===== src/rtl/spatz_vrf_wr_arbiter.sv =====
// VRF write-port arbiter: per-bank arbitration of NrReq requesters with a registered bank write.
// Define SPATZ_VRF_WR_RR_EN for round-robin priority; otherwise fixed priority (index 0 highest).

module spatz_vrf_wr_bank #(
  parameter int unsigned NrReq     = 3,
  parameter int unsigned AddrWidth = 6,
  parameter int unsigned DataWidth = 64,
  parameter int unsigned SrcW      = 2,
  parameter int unsigned BeW       = DataWidth/8
) (
  input  logic                                clk_i,
  input  logic                                rst_i,
  input  logic [NrReq-1:0]                    match_i,
  input  logic [NrReq-1:0][AddrWidth-1:0]     addr_i,
  input  logic [NrReq-1:0][DataWidth-1:0]     data_i,
  input  logic [NrReq-1:0][BeW-1:0]           be_i,
  output logic [NrReq-1:0]                    gnt_o,
  output logic                                wr_en_o,
  output logic [AddrWidth-1:0]                wr_addr_o,
  output logic [DataWidth-1:0]                wr_data_o,
  output logic [BeW-1:0]                      wr_be_o,
  output logic [SrcW-1:0]                     wr_src_o
);
  logic [SrcW-1:0] start, win;
  logic            any;
  int              pos;

`ifdef SPATZ_VRF_WR_RR_EN
  logic [SrcW-1:0] prio;

  // Pointer moves just past the last winner, wrapping at NrReq.
  always_ff @(posedge clk_i or posedge rst_i) begin
    if (rst_i)    prio <= '0;
    else if (any) prio <= (win == SrcW'(NrReq-1)) ? '0 : win + SrcW'(1);
  end

  assign start = prio;
`else
  assign start = '0;
`endif

  always_comb begin
    any   = 1'b0;
    win   = '0;
    gnt_o = '0;
    pos   = 0;
    for (int i = 0; i < NrReq; i++) begin
      pos = int'(start) + i;
      if (pos >= NrReq) pos = pos - NrReq;
      if (!any && match_i[SrcW'(pos)]) begin
        any = 1'b1;
        win = SrcW'(pos);
      end
    end
    if (any) gnt_o[win] = 1'b1;
  end

  always_ff @(posedge clk_i or posedge rst_i) begin
    if (rst_i) begin
      wr_en_o   <= 1'b0;
      wr_addr_o <= '0;
      wr_data_o <= '0;
      wr_be_o   <= '0;
      wr_src_o  <= '0;
    end else begin
      wr_en_o <= any;
      if (any) begin
        wr_addr_o <= addr_i[win];
        wr_data_o <= data_i[win];
        wr_be_o   <= be_i[win];
        wr_src_o  <= win;
      end
    end
  end
endmodule

module spatz_vrf_wr_arbiter #(
  parameter  int unsigned NrReq     = 3,
  parameter  int unsigned NrBanks   = 2,
  parameter  int unsigned AddrWidth = 6,
  parameter  int unsigned DataWidth = 64,
  localparam int unsigned BankW     = $clog2(NrBanks),
  localparam int unsigned SrcW      = $clog2(NrReq),
  localparam int unsigned BeW       = DataWidth/8
) (
  input  logic                                    clk_i,
  input  logic                                    rst_i,
  input  logic [NrReq-1:0]                        req_valid_i,
  output logic [NrReq-1:0]                        req_ready_o,
  input  logic [NrReq-1:0][AddrWidth+BankW-1:0]   req_addr_i,
  input  logic [NrReq-1:0][DataWidth-1:0]         req_data_i,
  input  logic [NrReq-1:0][BeW-1:0]               req_be_i,
  output logic [NrBanks-1:0]                      wr_en_o,
  output logic [NrBanks-1:0][AddrWidth-1:0]       wr_addr_o,
  output logic [NrBanks-1:0][DataWidth-1:0]       wr_data_o,
  output logic [NrBanks-1:0][BeW-1:0]             wr_be_o,
  output logic [NrBanks-1:0][SrcW-1:0]            wr_src_o
);
  logic [NrBanks-1:0][NrReq-1:0] match, gnt;
  logic [NrReq-1:0][AddrWidth-1:0] vreg;

  always_comb begin
    for (int k = 0; k < NrReq; k++) begin
      vreg[k] = req_addr_i[k][BankW +: AddrWidth];
      for (int b = 0; b < NrBanks; b++)
        match[b][k] = req_valid_i[k] && (req_addr_i[k][BankW-1:0] == BankW'(b));
    end
  end

  // Each request targets a single bank, so at most one bank can grant it.
  always_comb begin
    req_ready_o = '0;
    for (int b = 0; b < NrBanks; b++) req_ready_o = req_ready_o | gnt[b];
    if (rst_i) req_ready_o = '0;
  end

  for (genvar b = 0; b < NrBanks; b++) begin : g_bank
    spatz_vrf_wr_bank #(
      .NrReq(NrReq), .AddrWidth(AddrWidth), .DataWidth(DataWidth), .SrcW(SrcW), .BeW(BeW)
    ) i_bank (
      .clk_i     (clk_i),
      .rst_i     (rst_i),
      .match_i   (match[b]),
      .addr_i    (vreg),
      .data_i    (req_data_i),
      .be_i      (req_be_i),
      .gnt_o     (gnt[b]),
      .wr_en_o   (wr_en_o[b]),
      .wr_addr_o (wr_addr_o[b]),
      .wr_data_o (wr_data_o[b]),
      .wr_be_o   (wr_be_o[b]),
      .wr_src_o  (wr_src_o[b])
    );
  end
endmodule


===== config.mk =====
export PLATFORM = ihp-sg13g2
export DESIGN_NAME = spatz_vrf_wr_arbiter
export DESIGN_NICKNAME = d
export VERILOG_FILES = /design/src/rtl/spatz_vrf_wr_arbiter.sv
export SDC_FILE = /design/constraint.sdc
export NUM_CORES = 1
export LEC_CHECK = 0
export BUFFER_PORTS_ARGS = -buffer_cell sg13g2_buf_2
export CAP_MARGIN = 20
export CORE_ASPECT_RATIO = 1.5
export CORE_MARGIN = 24
export CORE_UTILIZATION = 49
export CTS_CLUSTER_DIAMETER = 50
export DETAILED_ROUTE_END_ITERATION = 10
export PLACE_DENSITY = 0.92
export SYNTH_ARGS = -nofsm -noshare
export SYNTH_HDL_FRONTEND = slang
export SYNTH_SLANG_ARGS = --single-unit

===== constraint.sdc =====
create_clock -name clk_i -period 4.1 [get_ports clk_i]
set_input_delay 0.205 -clock clk_i [delete_from_list [all_inputs] [get_ports clk_i]]
set_output_delay 0.205 -clock clk_i [all_outputs]
set_load 0.02 [all_outputs]

## Word level (Yosys, flattened, before mapping)

Cells that the tools add are included.

| cells by class | value |
|---|---|
| multipliers | 0 |
| reduce and logical (&&, ||, !) cells | 10 |
| $lt $le $gt $ge | 4 |
| div/mod/pow operators | 0 |
| multiplexer cells | 25 |
| $add $sub $neg | 0 |
| bitwise operators | 3 |
| equal/unequal tests | 0 |
| shift operators | 0 |

Operators by type and width:

| cell | count |
|---|---|
| $bmux 64 s2 | 2 |
| $mux 64 | 2 |
| $bmux 8 s2 | 2 |
| $bmux 6 s2 | 2 |
| $mux 8 | 2 |
| $mux 6 | 2 |
| $mux 3 | 3 |
| $logic_and 1x1->1 | 8 |
| $mux 1 | 8 |
| $lt 1x3->1 const B | 2 |
| $demux 1 s2 | 2 |
| $or 3x3->3 | 1 |
| $ge 1x1->1 const B | 2 |
| $logic_not 1->1 | 2 |
| $not 1->1 | 2 |

| storage, ports and cells | value |
|---|---|
| memories kept | 0 |
| memory bits (read-only) | 0 |
| logic and storage cells | 52 |
| bits in writable memories | 0 |
| register bits after elaboration | 162 |
| bits in latches | 0 |

## Logic depth before layout (Yosys ltp)

Gate-level depths: netlist (run 1).

| logic depth | value |
|---|---|
| depth in word-level cells | 13 |
| depth in mapped cells | 5 |

## Modules after synthesis

From an unflattened synthesis (run 1), not the netlist that was laid out.

| unflattened totals | value |
|---|---|
| cell total of the unflattened synthesis | 538 |
| area, all modules | 14747.4 sq um |

By module, submodules not included:

| module | cells an instance | instances | area each (sq um) |
|---|---|---|---|
| spatz_vrf_wr_bank | 263 | 2 | 7313.8 |
| spatz_vrf_wr_arbiter | 12 | 1 | 119.8 |

## Worst setup path before layout (run 1)

OpenSTA, ideal clock, no wires.

| path | value |
|---|---|
| kind | input-to-output |
| from | input port rst_i |
| to | output port req_ready_o[1] |
| path slack | 0.883 ns |
| cell stages on the path | 3 |
| required time | 3.895 ns |
| data arrival time | 3.012 ns |
| cells stage by stage | inv_1 > nand2_1 > a21oi_1 |

| between the ends | value |
|---|---|
| word-level cells in the longest chain between the ends | 1 |

RTL lines:

| what | RTL line | source |
|---|---|---|
| start: declaration | 87 | `input logic rst_i,` |
| $mux 3 | 114 | `if (rst_i) req_ready_o = '0;` |
| end: declaration | 89 | `output logic [NrReq-1:0] req_ready_o,` |

Every way passes these cells.

## Final worst setup path (run 1)

| path | value |
|---|---|
| from | input port req_addr_i[7] in the netlist's numbering |
| to | register g_bank[1].i_bank.wr_addr_o[1] |

| between the ends | value |
|---|---|
| word-level cells in the longest chain between the ends | 5 |
| elaborated cells between the ends (all ways) | 6 |
| those cells by class | mux: 4; reduce/logical: 2 |

RTL lines:

| what | RTL line | source |
|---|---|---|
| start: declaration | 90 | `input logic [NrReq-1:0][AddrWidth+BankW-1:0] req_addr_i,` |
| $logic_and 1x1->1 * | 106 | `match[b][k] = req_valid_i[k] && (req_addr_i[k][BankW-1:0] == BankW'(b));` |
| $logic_and 1x1->1 * | 50 | `if (!any && match_i[SrcW'(pos)]) begin` |
| $mux 1 | 50 |  |
| $bmux 6 s2 | 68 | `wr_addr_o <= addr_i[win];` |
| $mux 6 (not written as such) | 68 |  |
| end signal: assignment | 68 |  |
| end: declaration | 19 | `output logic [AddrWidth-1:0] wr_addr_o,` |

Mark *: on every way between the ends. The rest lies on a longest branch, timed or not. The select of a mux whose other input is x is not followed.
A chain may end at the register's enable or synchronous reset.

==> flow_metrics.py, run 1 <==
metrics = {
    "run_status": {
        "status": "finished with violations",
        "failed_checks": "max-fanout violations",
    },
    "floorplanning": {
        "num_io_pins": 407,
        "core-area_um2": 29200,
        "taps": 0,
        "die_h_um": 260,
        "rows": 55,
        "die_x_um": 189,
        "initial_core_util_pct": 50.1,
        "dieArea_um2": 49100,
    },
    "power_and_ir_drop": {
        "power_switching_uw": 988,
        "power.density_nw_per_um2": 264,
        "pwr-share-clk_pct": 34.2,
        "pwr-share-comb_pct": 16.2,
        "peakVddDrop_mv": 2.33,
        "p_leak_uw": 0.838,
        "power.internal_uw": 3920,
        "sequentialPowerShare_pct": 49.6,
        "swShare_pct": 20.1,
        "totalPowerFinal_uw": 4910,
    },
    "placed_design": {
        "gp_congestion": 0.608,
        "io_buffers": 323,
        "place_area_um2": 17100,
        "hpwl_mm": 29.5,
    },
    "detailed_routing": {
        "routed-via-count": 5691,
        "wl_metal2_mm": 20.2,
        "first_pass_iters": 4,
        "drt-wirelength-per-cell_um": 38.9,
        "first_iter_violations": 234,
        "ant_nets": 0,
        "drcViolationCount": 0,
        "drt-vias-per-instance": 6.07,
        "metal4WireLength_um": 816,
        "routed_wl_mm": 36.5,
        "metal3_length_mm": 15.5,
    },
    "finish": {
        "antennaDiodeCount": 0,
        "fin_area_um2": 18600,
        "final_layout_size_suffix_gt1_share_pct": 40.3,
        "nFillCells": 1329,
        "areaGrowthSynthToFinish_pct": 27.4,
        "fin_nets": 1181,
    },
    "logic_synthesis": {
        "synth_top_area_share_pct": 53.6,
        "ys_warn_count": 1,
        "netlist_instances": 530,
        "synth_top_area_cell": "dfrbpq_1",
        "synth.area.top_cells": "dfrbpq_1 (54%), mux2_1 (39%), buf_16 (4.3%)",
        "yosysUniqueCellTypes": 19,
        "synth_seq_cells": 160,
        "netlist_area_um2": 14600,
        "seq_area_frac_synth_pct": 53.6,
        "avgSynthCellArea_um2": 27.6,
    },
    "critical_path": {
        "reg2regPathDepth": 2,
        "crit_path_start_kind": "input pin",
        "reg2reg_setup_slack_ps": 3520,
        "r2r-end": "g_bank[0].i_bank.wr_be_o[3]$_DFFE_PP0P_",
        "arrival_ps": 1650,
        "cp-startpoint": "req_addr_i[7]",
        "path_class": "in2reg",
        "worstReg2RegStart": "g_bank[0].i_bank.wr_be_o[3]$_DFFE_PP0P_",
        "critPathMaxFanout": 8,
        "cp.required_ps": 4340,
        "crit_top_cell": "buf_1",
        "max_stage_delay_ps": 230,
        "cp_slowest_cell": "buf_1",
        "path_cells": "buf_2, nand2_2, buf_2, buf_1, buf_1, buf_1, mux2_1, mux2_1",
        "cp-end-kind": "flop",
        "critical_path.endpoint": "g_bank[1].i_bank.wr_addr_o[1]$_DFFE_PP0P_",
    },
    "sta": {
        "drv_fanout": 1,
        "maxSlewViolCount": 0,
        "hold_viol": 0,
        "clock-skew-final_ps": 0,
        "min_period_over_period_pct": 34.2,
        "max_freq_mhz": 713,
        "period_needed_ps": 1400,
        "worst_pin_slew_ps": 309,
        "rsz0062_at_grt": "false",
        "finalSetupViolations": 0,
        "tns_ps": 0,
        "max_slew_margin_pct": 87.7,
    },
    "cts": {
        "clkSinkCount": 160,
        "htreeDepth": 5,
        "holdBufCountCts": 0,
        "cts-root-buf": "buf_8",
        "path_clk_slew_ps": 30,
        "clockBufferDepth": 3,
        "insertion_delay_ps": 360,
        "cts_inserted_buffers": 49,
        "postCtsResizedCells": 0,
        "cts_tree": "done",
        "cts_setup_buffers": 0,
    },
    "grt": {
        "grt_pass1_wl_mm": 52.3,
        "globalRouteOverflowTotal": 0,
        "grt_start_max_net_pins": 17,
        "antenna_found_initial": 0,
        "grt_pass1_vias": 6181,
        "grt_usage_pct": 9.65,
    },
    "job": {
        "maxCapViolCount": 0,
    },
    "hold_path": {
        "min_from": "req_addr_i[0]",
        "worstHoldPathCells": 2,
        "hp-class": "in2reg",
    },
}
==> power by group through the flow <==
stage	clock, µW	combinational (µW)	sequential [µW]
after floorplan	0	370	2580
after CTS	1690	802	2440
after global routing	1760	846	2450
final	1680	797	2430
after detailed placement	0	796	2450
after global placement	0	778	2440
==> metal layers <==
metal   up-vias  share of wire [%]  global-route usage [%]
Metal1     2868                  -                       -
Metal2     2709                 55                    25.3
Metal3      112                 42                    14.4
Metal4        2                2.2                  0.0804
Metal5        -              0.016                       0
==> worst min-delay path by stage <==
| stage | end | slack, ps |
|---|---|---|
| finish | g_bank[1].i_bank.wr_src_o[0]$_DFFE_PP0P_ | 30 |
| global route | g_bank[1].i_bank.wr_data_o[47]$_DFFE_PP0P_ | 7 |
| CTS | g_bank[1].i_bank.wr_src_o[0]$_DFFE_PP0P_ | 10 |
| detailed placement | g_bank[1].i_bank.wr_src_o[0]$_DFFE_PP0P_ | 280 |
| global placement | g_bank[1].i_bank.wr_src_o[0]$_DFFE_PP0P_ | 280 |
| floorplan | g_bank[1].i_bank.wr_src_o[0]$_DFFE_PP0P_ | 280 |
==> state kept, by name, indices dropped and copies added, names as in the netlist <==
register	cells
g_bank.i_bank.wr_src_o	2
g_bank.i_bank.wr_data_o	128
g_bank.i_bank.wr_be_o	16
g_bank.i_bank.wr_addr_o	12
g_bank.i_bank.wr_en_o	2
==> cell usage after synthesis <==
cell / count
nand2b_2: 1
inv_1: 3
nor2b_1: 1
a21oi_1: 1
buf_1: 5
tielo: 1
a22oi_1: 1
mux2_1: 312
buf_4: 5
nand2_2: 1
xnor2_1: 1
dfrbpq_1: 160
nand2b_1: 1
buf_2: 11
nor2b_2: 1
o21ai_1: 1
buf_16: 14
nand2_1: 4
buf_8: 6
==> through the flow <==
stage          util [%]  worst slack (ps)  hold slack [ps]  std cells
2_1_floorplan         -               883              284        532
3_3_place_gp       58.6              2300              279        888
3_5_place_dp       58.6              2290              281        888
4_1_cts            63.8              2690             13.3        937
5_1_grt            63.8              2560             6.62        937
6_report           63.8              2700             31.2        937
==> cell families (layout without fill, tap and decap cells) <==
logic type | after synthesis | after routing | synth area share, %
compound gates | 3 | 3 | 0.198
xor+xnor | 1 | 1 | 0.0992
buf+inv | 44 | 449 | 6.84
flops | 160 | 160 | 53.6
mux | 312 | 312 | 38.7
other cells | 1 | 3 | 0.0496
simple gates | 9 | 9 | 0.583
==> critical path, delay by kind of cell <==
kind	cells	cell delay [ps]
buf+inv	5	960
mux	2	340
simple gates	1	130
==> layout make-up <==
class / instances / area (µm²) / area share (%)
timing repair buffer: 397 / 3470 / 18.6
multi-input combinational: 325 / 5790 / 31.1
sequential: 160 / 7840 / 42.0
inverter: 3 / 16.3 / 0.0876
tie: 3 / 21.8 / 0.117
clock buffer: 49 / 1500 / 8.07
==> layout by cell type, fill, tap and decap left out <==
master / netlist / routed
o21ai_1: 1 / 1
inv_1: 3 / 3
nand2_2: 1 / 1
a21oi_1: 1 / 1
buf_8: 6 / 33
buf_2: 11 / 326
dfrbpq_1: 160 / 160
nor2b_2: 1 / 1
buf_1: 5 / 71
tielo: 1 / 3
buf_16: 14 / 16
xnor2_1: 1 / 1
nor2b_1: 1 / 1
nand2b_2: 1 / 1
a22oi_1: 1 / 1
nand2_1: 4 / 4
mux2_1: 312 / 312
nand2b_1: 1 / 1
Power figures use the tool's default switching activity.
==> run 2, diff against run 1 <==
==> constraint.sdc (replaced) <==
create_clock -name clk_i -period 1.3 [get_ports clk_i]
set_input_delay 0.065 -clock clk_i [delete_from_list [all_inputs] [get_ports clk_i]]
set_output_delay 0.065 -clock clk_i [all_outputs]
set_load 0.02 [all_outputs]
==> flow_metrics.py, run 2 (synthesis gave the netlist of run 1 again) <==
metrics = {
    "grt": {
        "antenna_found_initial": 0,
        "grt_usage_pct": 12.3,
        "grt_pass1_wl_mm": 66.2,
        "globalRouteOverflowTotal": 0,
        "grt_pass1_vias": 7476,
        "grt_start_max_net_pins": 17,
    },
    "cts": {
        "insertion_delay_ps": 370,
        "cts-root-buf": "buf_8",
        "holdBufCountCts": 191,
        "cts_setup_buffers": 0,
        "path_clk_slew_ps": 30,
        "postCtsResizedCells": 0,
        "cts_tree": "done",
        "clockBufferDepth": 3,
        "clkSinkCount": 160,
        "htreeDepth": 5,
        "cts_inserted_buffers": 49,
    },
    "sta": {
        "period_needed_ps": 1140,
        "drv_fanout": 1,
        "finalSetupViolations": 0,
        "max_freq_mhz": 876,
        "maxSlewViolCount": 0,
        "fin_hold_ws_ps": 10.5,
        "tns_ps": 0,
        "hold_viol": 0,
        "min_period_over_period_pct": 87.8,
        "max_slew_margin_pct": 88.2,
        "rsz0062_at_grt": "false",
        "worst_pin_slew_ps": 296,
        "clock-skew-final_ps": 0,
    },
    "power_and_ir_drop": {
        "peakVddDrop_mv": 7.95,
        "power.density_nw_per_um2": 736,
        "totalPowerFinal_uw": 16500,
        "p_leak_uw": 0.706,
    },
    "critical_path": {
        "path_class": "in2reg",
        "arrival_ps": 1390,
        "reg2reg_setup_slack_ps": 280,
        "cp.required_ps": 1550,
        "reg2regPathDepth": 3,
        "worstReg2RegStart": "g_bank[1].i_bank.wr_be_o[3]$_DFFE_PP0P_",
        "critPathMaxFanout": 8,
        "cp-end-kind": "flop",
        "critical_path.endpoint": "g_bank[0].i_bank.wr_be_o[1]$_DFFE_PP0P_",
        "r2r-end": "g_bank[1].i_bank.wr_be_o[3]$_DFFE_PP0P_",
        "crit_path_start_kind": "input pin",
        "cp-startpoint": "req_addr_i[7]",
    },
    "finish": {
        "final_cell_mix": "buf_2 (336), mux2_1 (312), dlygate4sd3_1 (214)",
        "layout_commonest_cell": "buf_2",
        "areaGrowthSynthToFinish_pct": 53.4,
        "largest_reg_flops": 128,
        "final_util_pct": 76.8,
        "final_layout_size_suffix_gt1_share_pct": 34.7,
        "fin_area_um2": 22500,
        "largest-register": "g_bank.i_bank.wr_data_o",
        "antennaDiodeCount": 0,
        "reg_top3": "g_bank.i_bank.wr_data_o (128), g_bank.i_bank.wr_be_o (16), g_bank.i_bank.wr_addr_o (12)",
        "nFillCells": 959,
        "fin_nets": 1410,
    },
    "floorplanning": {
        "die_h_um": 260,
        "taps": 0,
        "num_io_pins": 407,
        "die_x_um": 189,
        "core-area_um2": 29200,
        "dieArea_um2": 49100,
        "rows": 55,
        "initial_core_util_pct": 50.1,
    },
    "detailed_routing": {
        "drcViolationCount": 0,
        "routed_wl_mm": 49.6,
        "ant_nets": 0,
        "first_pass_iters": 5,
        "first_iter_violations": 646,
        "drt-vias-per-instance": 6.44,
        "drt-wirelength-per-cell_um": 42.5,
        "routed-via-count": 7504,
    },
    "placed_design": {
        "hpwl_mm": 30.1,
        "gp_congestion": 0.602,
        "place_area_um2": 17500,
        "io_buffers": 323,
    },
    "job": {
        "maxCapViolCount": 0,
    },
    "hold_path": {
        "hp-class": "in2reg",
    },
    "run_status": {
        "failed_checks": "max-fanout violations",
        "status": "finished with violations",
    },
}
[run 2: cell count changes in the layout (fill, tap and decap cells not counted), sizes merged]
cell	delta
dlygate4sd3	+214
buf	+15
[run 2: worst min-delay path by stage]
stage	from	end	depth (start not counted)
6_report	req_data_i[109]	g_bank[1].i_bank.wr_data_o[45]$_DFFE_PP0P_	3
5_1_grt	req_data_i[109]	g_bank[1].i_bank.wr_data_o[45]$_DFFE_PP0P_	3
4_1_cts	req_data_i[39]	g_bank[0].i_bank.wr_data_o[39]$_DFFE_PP0P_	2
3_5_place_dp	req_addr_i[0]	g_bank[1].i_bank.wr_src_o[0]$_DFFE_PP0P_	2
3_3_place_gp	req_addr_i[0]	g_bank[1].i_bank.wr_src_o[0]$_DFFE_PP0P_	2
2_1_floorplan	req_valid_i[0]	g_bank[1].i_bank.wr_src_o[0]$_DFFE_PP0P_	1
[run 2: report_power, final]
part	switching [µW]	internal, µW
clock network	1760	3650
registers	307	7440
logic	1470	1910
[run 2: metal layers]
| layer | GRT usage, % | wire length [µm] |
|---|---|---|
| Metal5 | 0 | 1 |
| Metal4 | 0.545 | 2950 |
| Metal3 | 16.8 | 19100 |
| Metal2 | 33.6 | 27500 |
[run 2: worst max-delay path, stage by stage]
cell and delay [ps]:
buf_2 90, nand2b_2 160, buf_1 290, mux2_1 250
mux2_1 130, dlygate4sd3_1 400
[run 2: layout make-up]
| class | instances | area [µm²] | share of cell area [%] |
|---|---|---|---|
| tie | 3 | 21.8 | 0.0969 |
| clock buffer | 49 | 1500 | 6.70 |
| timing repair buffer | 626 | 7280 | 32.4 |
| sequential | 160 | 7840 | 34.9 |
| multi-input combinational | 325 | 5790 | 25.8 |
| inverter | 3 | 21.8 | 0.0969 |
[run 2: stage by stage]
step | std cells | setup slack (ps)
6_report | 1166 | 158
5_1_grt | 1166 | 109
4_1_cts | 1143 | 244
3_5_place_dp | 903 | 228
3_3_place_gp | 903 | 230
2_1_floorplan | 532 | 247
==> run 3, diff against run 2 <==
--- a/config.mk
+++ b/config.mk
@@ -9,10 +9,10 @@
 export CAP_MARGIN = 20
 export CORE_ASPECT_RATIO = 1.5
 export CORE_MARGIN = 24
-export CORE_UTILIZATION = 49
+export CORE_UTILIZATION = 45
 export CTS_CLUSTER_DIAMETER = 50
 export DETAILED_ROUTE_END_ITERATION = 10
-export PLACE_DENSITY = 0.92
+export PLACE_DENSITY = 0.86
 export SYNTH_ARGS = -nofsm -noshare
 export SYNTH_HDL_FRONTEND = slang
 export SYNTH_SLANG_ARGS = --single-unit
==> flow_metrics.py, run 3 (synthesis gave the netlist of run 1 again) <==
metrics = {
    "run_status": {
        "status": "finished with violations",
        "failed_checks": "max-fanout violations",
    },
    "critical_path": {
        "cp_slowest_cell": "dlygate4sd3_1",
        "cp.depth": 7,
        "critPathBufInv": 5,
        "path_delay_family": "buffers and inverters",
        "arrival_ps": 1460,
        "crit_top_cell": "buf_2",
        "critPathMaxFanout": 8,
        "path_cells": "dlygate4sd3_1, buf_2, nand2_1, buf_2, buf_2, mux2_1, dlygate4sd3_1",
        "cp-end-kind": "flop",
        "path_class": "in2reg",
        "max_stage_delay_ps": 370,
        "crit_path_start_kind": "input pin",
        "cp.required_ps": 1540,
        "reg2regPathDepth": 3,
    },
    "finish": {
        "largest_reg_flops": 128,
        "final_util_pct": 68.7,
        "layout_commonest_cell": "buf_2",
        "antennaDiodeCount": 0,
        "fin_nets": 1378,
        "reg_top3": "g_bank.i_bank.wr_data_o (128), g_bank.i_bank.wr_be_o (16), g_bank.i_bank.wr_addr_o (12)",
        "stdcell_count": 1134,
        "final_cell_mix": "buf_2 (345), mux2_1 (312), dlygate4sd3_1 (176)",
        "largest-register": "g_bank.i_bank.wr_data_o",
        "fin_area_um2": 21800,
        "areaGrowthSynthToFinish_pct": 48.6,
        "final_layout_size_suffix_gt1_share_pct": 35.4,
    },
    "placed_design": {
        "hpwl_mm": 29.5,
        "dpl.cell_count": 909,
        "place_area_um2": 17400,
        "io_buffers": 323,
        "gp_congestion": 0.611,
    },
    "detailed_routing": {
        "ant_nets": 0,
        "drt-wirelength-per-cell_um": 38.7,
        "first_iter_violations": 495,
        "routed_wl_mm": 43.9,
        "routed-via-count": 6883,
        "drt-vias-per-instance": 6.07,
        "first_pass_iters": 4,
        "drcViolationCount": 0,
    },
    "hold_path": {
        "worstHoldPathCells": 3,
        "hp-class": "in2reg",
    },
    "grt": {
        "grt_start_max_net_pins": 17,
        "grt_usage_pct": 10.9,
        "grt_pass1_vias": 7320,
        "antenna_found_initial": 0,
        "grt_pass1_wl_mm": 62.8,
        "globalRouteOverflowTotal": 0,
    },
    "sta": {
        "min_period_over_period_pct": 94.1,
        "finalSetupViolations": 0,
        "period_needed_ps": 1220,
        "hold_viol": 0,
        "max_freq_mhz": 817,
        "maxSlewViolCount": 0,
        "worst_pin_slew_ps": 285,
        "max_slew_margin_pct": 88.6,
        "clock-skew-final_ps": 0,
        "tns_ps": 0,
        "rsz0062_at_grt": "false",
        "drv_fanout": 1,
    },
    "floorplanning": {
        "core-area_um2": 31600,
        "taps": 0,
        "dieArea_um2": 52500,
        "initial_core_util_pct": 46.3,
        "die_h_um": 269,
        "rows": 57,
        "num_io_pins": 407,
        "die_x_um": 195,
    },
    "cts": {
        "htreeDepth": 5,
        "cts_inserted_buffers": 49,
        "path_clk_slew_ps": 20,
        "cts-root-buf": "buf_8",
        "clkSinkCount": 160,
        "clockBufferDepth": 3,
        "insertion_delay_ps": 360,
        "cts_tree": "done",
        "cts_setup_buffers": 0,
    },
    "job": {
        "maxCapViolCount": 0,
    },
    "power_and_ir_drop": {
        "p_leak_uw": 0.883,
        "totalPowerFinal_uw": 16000,
        "power.density_nw_per_um2": 736,
        "peakVddDrop_mv": 8.21,
    },
}
## run 3: power by group
part / internal [µW] / total, µW / switching, µW
registers: 7440 / 7710 / 269
clock network: 3640 / 5280 / 1640
logic: 1660 / 3020 / 1350
total: 12700 / 16000 / 3260
## run 3: path summary, 6_finish.rpt
check	from	to	slack, ps
worst max-delay path	req_addr_i[0]	g_bank[1].i_bank.wr_data_o[27]$_DFFE_PP0P_	80
worst min-delay path	req_data_i[64]	g_bank[1].i_bank.wr_data_o[0]$_DFFE_PP0P_	30
worst max register to register	g_bank[1].i_bank.wr_addr_o[3]$_DFFE_PP0P_	g_bank[1].i_bank.wr_addr_o[3]$_DFFE_PP0P_	340
worst min register to register	g_bank[0].i_bank.wr_src_o[0]$_DFFE_PP0P_	g_bank[0].i_bank.wr_src_o[0]$_DFFE_PP0P_	330
max in group asynchronous	rst_i	g_bank[0].i_bank.wr_data_o[52]$_DFFE_PP0P_	790
min in group asynchronous	rst_i	g_bank[0].i_bank.wr_data_o[14]$_DFFE_PP0P_	110
## run 3: tightest hold or removal path: cells and delay by family
kind | cells | cell delay [ps]
buf+inv | 1 | 70
mux | 2 | 190
## run 3: what timing repair did
item	CTS	global route
endpoints found under the setup margin	0	6
hold endpoints to repair	157	0
gates resized for setup	0	3
hold buffers	176	0
## run 3: layout make-up
class | instances | area (µm²)
clock buffer | 49 | 1500
tie | 3 | 21.8
fill | 1194 | 9890
sequential | 160 | 7840
inverter | 3 | 21.8
multi-input combinational | 325 | 5790
timing repair buffer | 594 | 6580
## run 3: layer usage
metal	wire [µm]	vias to the layer above	global-route usage (%)	share of wire, %
Metal5	0	-	0	0
Metal4	2050	0	0.561	4.7
Metal3	18100	263	15.8	41
Metal2	23700	3360	28.8	54
Metal1	-	3260	-	-
## run 3: metrics by stage
stage | hold slack [ps] | setup slack [ps]
floorplan | 144 | 247
global placement | 258 | 200
detailed placement | 259 | 173
CTS | 4.35 | 24.6
global route | 9.41 | 26.2
finish | 29.1 | 76.2
